<file path="config.mk">
export PLATFORM = asap7
export DESIGN_NAME = cart_bus_ctrl
export DESIGN_NICKNAME = d
export VERILOG_FILES = /design/src/rtl/cart_pkg.sv /design/src/rtl/cart_bus_ctrl.sv
export SDC_FILE = /design/constraint.sdc
export NUM_CORES = 1
export LEC_CHECK = 0
export ABC_CLOCK_PERIOD_IN_PS = 266
export BUFFER_PORTS_ARGS = -buffer_cell BUFx4_ASAP7_75t_R
export CAP_MARGIN = 5
export CORE_UTILIZATION = 40
export CORNER = TC
export DETAILED_ROUTE_END_ITERATION = 8
export GPL_ROUTABILITY_DRIVEN = 0
export PLACE_DENSITY_LB_ADDON = 0.3
export SYNTH_ARGS = -nofsm -noshare
export SYNTH_HDL_FRONTEND = slang
export SYNTH_SLANG_ARGS = --single-unit
</file>
<file path="constraint.sdc">
# times in ps, capacitances in fF
create_clock -name clock -period 266 [get_ports clock]
set_clock_uncertainty 15 [all_clocks]
set_input_delay 26.6 -clock clock [delete_from_list [all_inputs] [get_ports clock]]
set_output_delay 26.6 -clock clock [all_outputs]
set_load 2 [all_outputs]
</file>
<file path="src/rtl/cart_pkg.sv">
// Shared types and timing defaults for the cartridge bus controller.
// Build macro CART_RST_PULSE_EN adds the CRST state and widens the phase counter to 8 bits.
package cart_pkg;

`ifdef CART_RST_PULSE_EN
    typedef enum logic [2:0] {
        IDLE   = 3'd0,
        SETUP  = 3'd1,
        STROBE = 3'd2,
        HOLD   = 3'd3,
        CRST   = 3'd4
    } cart_state_e;

    localparam int CNT_W = 8;
`else
    typedef enum logic [2:0] {
        IDLE   = 3'd0,
        SETUP  = 3'd1,
        STROBE = 3'd2,
        HOLD   = 3'd3
    } cart_state_e;

    localparam int CNT_W = 4;
`endif

    localparam int DEF_ADDR_W     = 16;
    localparam int DEF_DATA_W     = 8;
    localparam int DEF_SETUP_CYC  = 1;
    localparam int DEF_STROBE_CYC = 4;
    localparam int DEF_HOLD_CYC   = 1;
    localparam int DEF_RST_CYC    = 16;

endpackage

</file>
<file path="src/rtl/cart_bus_ctrl.sv">
// Cartridge bus controller: runs one SETUP/STROBE/HOLD access per accepted request.
// Build macro CART_RST_PULSE_EN holds the cartridge in reset for RST_CYC cycles after reset.
module cart_bus_ctrl
    import cart_pkg::*;
#(
    parameter int ADDR_W     = DEF_ADDR_W,
    parameter int DATA_W     = DEF_DATA_W,
    parameter int SETUP_CYC  = DEF_SETUP_CYC,
    parameter int STROBE_CYC = DEF_STROBE_CYC,
    parameter int HOLD_CYC   = DEF_HOLD_CYC,
    parameter int RST_CYC    = DEF_RST_CYC
) (
    input  logic              clock,
    input  logic              reset,
    input  logic              req_valid,
    output logic              req_ready,
    input  logic              req_write,
    input  logic              req_sram,
    input  logic [ADDR_W-1:0] req_addr,
    input  logic [DATA_W-1:0] req_wdata,
    output logic              rsp_valid,
    output logic [DATA_W-1:0] rsp_rdata,
    output logic [ADDR_W-1:0] cart_address,
    output logic [DATA_W-1:0] cart_data_out,
    output logic              cart_data_oe,
    input  logic [DATA_W-1:0] cart_data_in,
    output logic              cart_r_enable_l,
    output logic              cart_w_enable_l,
    output logic              cart_cs_sram_l,
    output logic              cart_reset_l
);

    localparam logic [CNT_W-1:0] SETUP_LOAD  = CNT_W'(SETUP_CYC - 1);
    localparam logic [CNT_W-1:0] STROBE_LOAD = CNT_W'(STROBE_CYC - 1);
    localparam logic [CNT_W-1:0] HOLD_LOAD   = CNT_W'(HOLD_CYC - 1);
    localparam logic [CNT_W-1:0] RST_LOAD    = CNT_W'(RST_CYC - 1);
    localparam logic [CNT_W-1:0] CNT_ONE     = CNT_W'(1);

`ifdef CART_RST_PULSE_EN
    localparam cart_state_e RESET_STATE = CRST;
`else
    localparam cart_state_e RESET_STATE = IDLE;
`endif

    cart_state_e       state_q, state_d;
    logic [CNT_W-1:0]  cnt_q, cnt_d;
    logic [ADDR_W-1:0] addr_q, addr_d;
    logic [DATA_W-1:0] wdata_q, wdata_d;
    logic              write_q, write_d;
    logic              sram_q, sram_d;
    logic [DATA_W-1:0] rdata_q, rdata_d;
    logic              rsp_valid_q, rsp_valid_d;
    logic              req_ready_q, req_ready_d;
    logic              cs_l_q, cs_l_d;
    logic              oe_q, oe_d;
    logic              r_en_l_q, r_en_l_d;
    logic              w_en_l_q, w_en_l_d;
    logic              reset_l_q, reset_l_d;
    logic              busy;
    logic              cnt_done;

    // Next-state logic; pin values are decoded from the next state so every output is a flop.
    always_comb begin
        state_d     = state_q;
        cnt_d       = cnt_q;
        addr_d      = addr_q;
        wdata_d     = wdata_q;
        write_d     = write_q;
        sram_d      = sram_q;
        rdata_d     = rdata_q;
        rsp_valid_d = 1'b0;
        cnt_done    = (cnt_q == '0);

        case (state_q)
            IDLE: begin
                if (req_valid && req_ready_q) begin
                    addr_d  = req_addr;
                    wdata_d = req_wdata;
                    write_d = req_write;
                    sram_d  = req_sram;
                    state_d = SETUP;
                    cnt_d   = SETUP_LOAD;
                end
            end
            SETUP: begin
                if (cnt_done) begin
                    state_d = STROBE;
                    cnt_d   = STROBE_LOAD;
                end else begin
                    cnt_d = cnt_q - CNT_ONE;
                end
            end
            STROBE: begin
                if (cnt_done) begin
                    if (!write_q) begin
                        rdata_d = cart_data_in;
                    end
                    state_d = HOLD;
                    cnt_d   = HOLD_LOAD;
                end else begin
                    cnt_d = cnt_q - CNT_ONE;
                end
            end
            HOLD: begin
                if (cnt_done) begin
                    state_d     = IDLE;
                    rsp_valid_d = 1'b1;
                end else begin
                    cnt_d = cnt_q - CNT_ONE;
                end
            end
`ifdef CART_RST_PULSE_EN
            CRST: begin
                if (cnt_done) begin
                    state_d = IDLE;
                end else begin
                    cnt_d = cnt_q - CNT_ONE;
                end
            end
`endif
            default: begin
                state_d = IDLE;
            end
        endcase

        busy        = (state_d == SETUP) || (state_d == STROBE) || (state_d == HOLD);
        req_ready_d = (state_d == IDLE);
        cs_l_d      = ~(busy && sram_d);
        oe_d        = busy && write_d;
        r_en_l_d    = ~((state_d == STROBE) && !write_d);
        w_en_l_d    = ~((state_d == STROBE) && write_d);
`ifdef CART_RST_PULSE_EN
        reset_l_d   = (state_d != CRST);
`else
        reset_l_d   = 1'b1;
`endif
    end

    always_ff @(posedge clock) begin
        if (reset) begin
            state_q     <= RESET_STATE;
            cnt_q       <= RST_LOAD;
            addr_q      <= '0;
            wdata_q     <= '0;
            write_q     <= 1'b0;
            sram_q      <= 1'b0;
            rdata_q     <= '0;
            rsp_valid_q <= 1'b0;
            req_ready_q <= 1'b0;
            cs_l_q      <= 1'b1;
            oe_q        <= 1'b0;
            r_en_l_q    <= 1'b1;
            w_en_l_q    <= 1'b1;
            reset_l_q   <= 1'b0;
        end else begin
            state_q     <= state_d;
            cnt_q       <= cnt_d;
            addr_q      <= addr_d;
            wdata_q     <= wdata_d;
            write_q     <= write_d;
            sram_q      <= sram_d;
            rdata_q     <= rdata_d;
            rsp_valid_q <= rsp_valid_d;
            req_ready_q <= req_ready_d;
            cs_l_q      <= cs_l_d;
            oe_q        <= oe_d;
            r_en_l_q    <= r_en_l_d;
            w_en_l_q    <= w_en_l_d;
            reset_l_q   <= reset_l_d;
        end
    end

    // The latched request fields double as the address and data pin registers.
    assign req_ready       = req_ready_q;
    assign rsp_valid       = rsp_valid_q;
    assign rsp_rdata       = rdata_q;
    assign cart_address    = addr_q;
    assign cart_data_out   = wdata_q;
    assign cart_data_oe    = oe_q;
    assign cart_r_enable_l = r_en_l_q;
    assign cart_w_enable_l = w_en_l_q;
    assign cart_cs_sram_l  = cs_l_q;
    assign cart_reset_l    = reset_l_q;

endmodule

</file>
Word level (Yosys, flattened, before mapping)
Cells that the tools add are included.

operators by class
  add/subtract/negate cells = 1
  muxes and demuxes = 16
  reduce and logical (&&, ||, !) cells = 16
  order comparisons = 0
  equal/unequal tests = 8
  bitwise gates (word level) = 5
  shifts and indexed selects = 0
  div/mod/pow operators = 0
  $mul = 0

operators with widths
  operator               number
  $mux W4                4
  $pmux W4 S4            1
  $eq A3 B2 Y1 const B   4
  $mux W3                4
  $pmux W3 S4            1
  $eq A3 B1 Y1 const B   2
  $logic_not A3 Y1       2
  $mux W1                6
  $reduce_and A3 Y1      2
  $logic_and A1 B1 Y1    5
  $not A1 Y1             5
  $logic_not A4 Y1       1
  $ne A2 B2 Y1 const B   2
  $reduce_bool A4 Y1     1
  $sub A4 B1 Y4 const B  1
  $logic_or A1 B1 Y1     2
  $reduce_and A2 Y1      1
  $reduce_or A2 Y1       1
  $logic_not A1 Y1       1

word-level totals
  memories kept = 0
  ROM bits = 0
  RAM bits = 0
  flip-flop bits (word level) = 48
  output and inout bits = 39
  latch bits = 0
  input bits = 37

Logic depth before layout (Yosys ltp)
  depth in word-level cells = 8
  depth in mapped cells = 7

Least setup slack after synthesis
No wires, ideal clock.

  path kind = register to register
  start point = reg cnt_q[0]
  end point = reg rdata_q[6] (netlist: rsp_rdata[6])
  arrival time = 237.8 ps
  period minus slack after synthesis = 270.8 ps
  setup slack = -4.8 ps
  data required time = 233.0 ps
  cell stages (with the launch flop) = 7
  setup time = 18.0 ps
  path through = DFFHQNx1 AND4x1 BUFx6f AND4x2 BUFx12f AND2x4 OA21x2

on the way
  word-level cells in the longest chain between the ends = 2

ends and longest elaborated chain
  element                             line                  text
  start, declared                     cart_bus_ctrl.sv:46   logic [CNT_W-1:0] cnt_q, cnt_d;
  start signal, assigned              cart_bus_ctrl.sv:157  cnt_q <= cnt_d;
  $logic_not A4 Y1                    cart_bus_ctrl.sv:72   cnt_done = (cnt_q == '0);
  $reduce_and A3 Y1 (no source line)  -
  end signal, assigned                cart_bus_ctrl.sv:162  rdata_q <= rdata_d;
  end, declared                       cart_bus_ctrl.sv:51   logic [DATA_W-1:0] rdata_q, rdata_d;

No other way between the ends.
A chain may end at the register's enable or synchronous reset.

Worst setup path after layout
  start point = reg state_q[1]
  end point = reg rdata_q[1] (netlist: rsp_rdata[1])

on the way
  word-level cells in the longest chain between the ends = 2

ends and longest elaborated chain
  element                             line                  text
  start, declared                     cart_bus_ctrl.sv:45   cart_state_e state_q, state_d;
  start signal, assigned              cart_bus_ctrl.sv:156  state_q <= state_d;
  $eq A3 B2 Y1                        cart_bus_ctrl.sv:74   case (state_q)
  $reduce_and A3 Y1 (no source line)  -

No other way between the ends.

==> results.tsv <==
stage	metric	value	unit
outcome	status	finished, final reports clean	
floorplanning	ios	76	
clock_network	cts_made_buffers	5	
power_and_ir_drop	p_sw_frac	0.275	
cells_and_area	nets	401	
grt	grt_max_degree	47	
logic_synthesis	yosysSeqAreaShare	0.473	
drt	wl	578	µm
sta	rsz0062_at_grt	no	
floorplanning	die_h	10.5	µm
sta	setup_tns	0	ps
clock_network	cts_tree	done	
placed_design	portBuffers	75	
grt	grt.overflow.total	0	
worst_setup_path	slowest_delay	64	ps
power_and_ir_drop	power_frac_seq	0.516	
logic_synthesis	yosys_warnings	1	
sta	slew_violations	0	
cells_and_area	fin_area	43.2	µm²
logic_synthesis	synthesis.area	29.0	µm²
cells_and_area	drive_gt1_frac	0.559	
cells_and_area	n_antenna_cell	0	
logic_synthesis	synth_top_area_cell	DFFHQNx1	
sta	timing.final.ws_setup	15.6	ps
worst_setup_path	path_max_fanout	14	
hold_path	hold_class	input pin to register	
power_and_ir_drop	p_sw	124	µW
worst_setup_path	cp.arrival	295	ps
power_and_ir_drop	powerDensity	10500	nW/µm²
worst_setup_path	r2r_end	rsp_rdata[1]	
power_and_ir_drop	total_leakage_power	0.0438	µW
worst_setup_path	r2r_slack	16	ps
drt	first_iter_violations	49	
hold_path	holdPathStages	3	
clock_network	clk_pin_slew	48	ps
logic_synthesis	syn-mean-instance-area	0.129	µm²
sta	clock.fmax	3990	MHz
cells_and_area	multi_input_area	11.7	µm²
logic_synthesis	synth_nets	262	
worst_setup_path	worstSetupStartpointType	register	
worst_setup_path	worstSetupPathType	register to register	
clock_network	ctsResizeCount	0	
drt	vias_per_cell	5.43	
grt	first_global_vias	2280	
worst_setup_path	cp_cell_sequence	BUFx3 -> INVx1 -> AND4x2 -> BUFx3 -> NOR2x1 -> OA21x2	
hold_path	min_from	req_addr[6]	
clock_network	clockRootBuffer	BUFx2	
sta	timing.final.crit_share	0.941	
grt	grt_pass1_wl	950	µm
hold_path	hold_end	cart_address[6]	
drt	ant_nets	0	
drt	firstDrtPassIters	2	
cells_and_area	seq_area	13.7	µm²
sta	fin_crit	250	ps
grt	grt_use_total	0.0658	
worst_setup_path	cp.required	311	ps
placed_design	place_area	38.4	µm²
clock_network	htreeDepth	2	
drt	routedWlPerCell	1.35	µm
power_and_ir_drop	pwr-share-comb	0.229	
cells_and_area	fillers	376	
worst_setup_path	endpoint_kind	register	
worst_setup_path	r2r_cells	6	
sta	max_slew_margin	0.779	
floorplanning	rows	31	
logic_synthesis	synth.top_cell.area_share	0.473	
worst_setup_path	path_common_cell	BUFx3	
worst_setup_path	reg2reg_from	state_q[1]	
run	drv_cap	0	
power_and_ir_drop	p_total	452	µW
clock_network	clk_path_buf_depth	2	
power_and_ir_drop	ir_worst_vdd	3260	µV
floorplanning	initial_core_util	0.408	
floorplanning	core	71.0	µm²
worst_setup_path	critPathBufInv	3	
cells_and_area	syn2layout_area_growth	49.1	%
placed_design	dp_hpwl	402	µm
clock_network	insertion_delay	59	ps
logic_synthesis	ys_seq_elements	47	
worst_setup_path	cpMaxStageDelayCell	DFFHQNx1	
sta	hold_viol	0	
drt	drc_errors	0	
sta	tightestPinTransition	70.7	ps
floorplanning	dieArea	110	µm²
placed_design	pre_cts_ws	15.0	ps
clock_network	cts.sinks	47	
floorplanning	die_x	10.5	µm
drt	route.vias.total	2320	
logic_synthesis	synthCells	225	
power_and_ir_drop	p_clk_frac	0.255	
worst_setup_path	cpLargestDelayFamily	simple AND/OR/NAND/NOR gates	
logic_synthesis	synth_cell_types	25	
power_and_ir_drop	p_int	328	µW
sta	setup_violations	0	
logic_synthesis	yosys-top-cells-area	DFFHQNx1 (47%), OA211x2 (10%), NAND2x1 (9.4%), INVx1 (6.9%), OA21x2 (3.9%)	
## state kept, by name, indices dropped and copies added, names as in the netlist
register         count
cart_reset_l         1
cart_w_enable_l      1
req_ready            1
sram_q               1
cart_cs_sram_l       1
cart_data_out        8
cnt_q                4
cart_r_enable_l      1
cart_address        16
cart_data_oe         1
write_q              1
state_q              2
rsp_valid            1
rsp_rdata            8
## cells by family (layout without fill, tap and decap cells)
group | count (synthesis) | after routing | share of synthesized area
buf+inv | 60 | 200 | 0.122
compound gates | 48 | 48 | 0.183
flops | 47 | 47 | 0.473
simple gates | 70 | 70 | 0.222
## cell type report
type,instances,area share
Clock buffer,6,0.0132
Clock inverter,2,0.00540
Inverter,46,0.0466
Multi-Input combinational cell,118,0.271
Sequential cell,47,0.317
Tap cell,62,0.0419
Timing Repair Buffer,146,0.304
## worst max-delay path by stage
stage                    start               end  slack (ps)  depth (start not counted)
floorplan             cnt_q[0]      rsp_rdata[6]        -0.1                          6
global placement    state_q[1]  cart_data_out[5]          19                          5
detailed placement  state_q[1]   cart_address[4]          15                          5
CTS                 state_q[1]   cart_address[4]           8                          5
global route        state_q[0]  cart_data_out[4]           6                          5
finish              state_q[1]      rsp_rdata[1]          16                          6
## routing by layer
metal / global-route usage / wire [µm] / up-vias
M1: - / - / 991
M2: 0.135 / 215 / 1144
M3: 0.127 / 264 / 138
M4: 0.0279 / 58 / 47
M5: 0.0325 / 40 / 0
M6: 0 / 0 / 0
M7: 0 / 0 / -
## worst register-to-register path: cells and delay by family, from the launching register on
kind / cells / stage delay, ps
buffers and inverters: 3 / 75
and+or+nand+nor: 2 / 74
DFF: 1 / 64
AOI/OAI and AO/OA: 1 / 25
## what timing repair did
item	CTS	global route
endpoints found under the hold margin	38	4
setup endpoints to repair	0	5
hold buffers	50	4
setup buffers	0	1
## cells in the mapped netlist
cell type	instances
BUFx12f	1
AND4x1	1
OA21x2	11
BUFx4f	1
BUFx3	3
OR4x1	1
NOR2x1	11
NOR3x1	1
AND3x1	5
DFFHQNx1	47
AO21x1	6
NAND2x1	31
OAI21x1	3
OA211x2	25
BUFx2	6
AND2x2	10
INVx1	46
AND4x2	2
AO32x1	1
AOI21x1	1
BUFx6f	3
AND2x4	2
AO221x1	1
OR3x1	5
AND5x1	1
## per-stage QoR
step,utilization,hold WS [ps],instances
2_1_floorplan,-,8.47,225
3_3_place_gp,0.541,39.6,364
3_5_place_dp,0.541,40.0,364
4_1_cts,0.603,1.69,422
5_1_grt,0.609,0.190,427
6_report,0.609,3.63,427
## power groups by stage
stage,combinational (µW),sequential [µW],clock [µW]
5_1_grt,109,234,122
3_3_place_gp,89.8,243,0
4_1_cts,103,233,119
6_report,104,233,115
2_1_floorplan,51.5,244,0
3_5_place_dp,90.3,243,0
## cell usage in the layout (no fill, tap or decap), drive strengths merged
master / netlist / layout
AO32: 1 / 1
INV: 46 / 48
AND3: 5 / 5
NOR3: 1 / 1
AND4: 3 / 3
NAND2: 31 / 31
OA21: 11 / 11
AO21: 6 / 6
AND2: 12 / 12
AND5: 1 / 1
NOR2: 11 / 11
DFFHQN: 47 / 47
OR3: 5 / 5
BUF: 14 / 152
AO221: 1 / 1
OAI21: 3 / 3
AOI21: 1 / 1
OA211: 25 / 25
OR4: 1 / 1
Power figures use the tool's default switching activity.
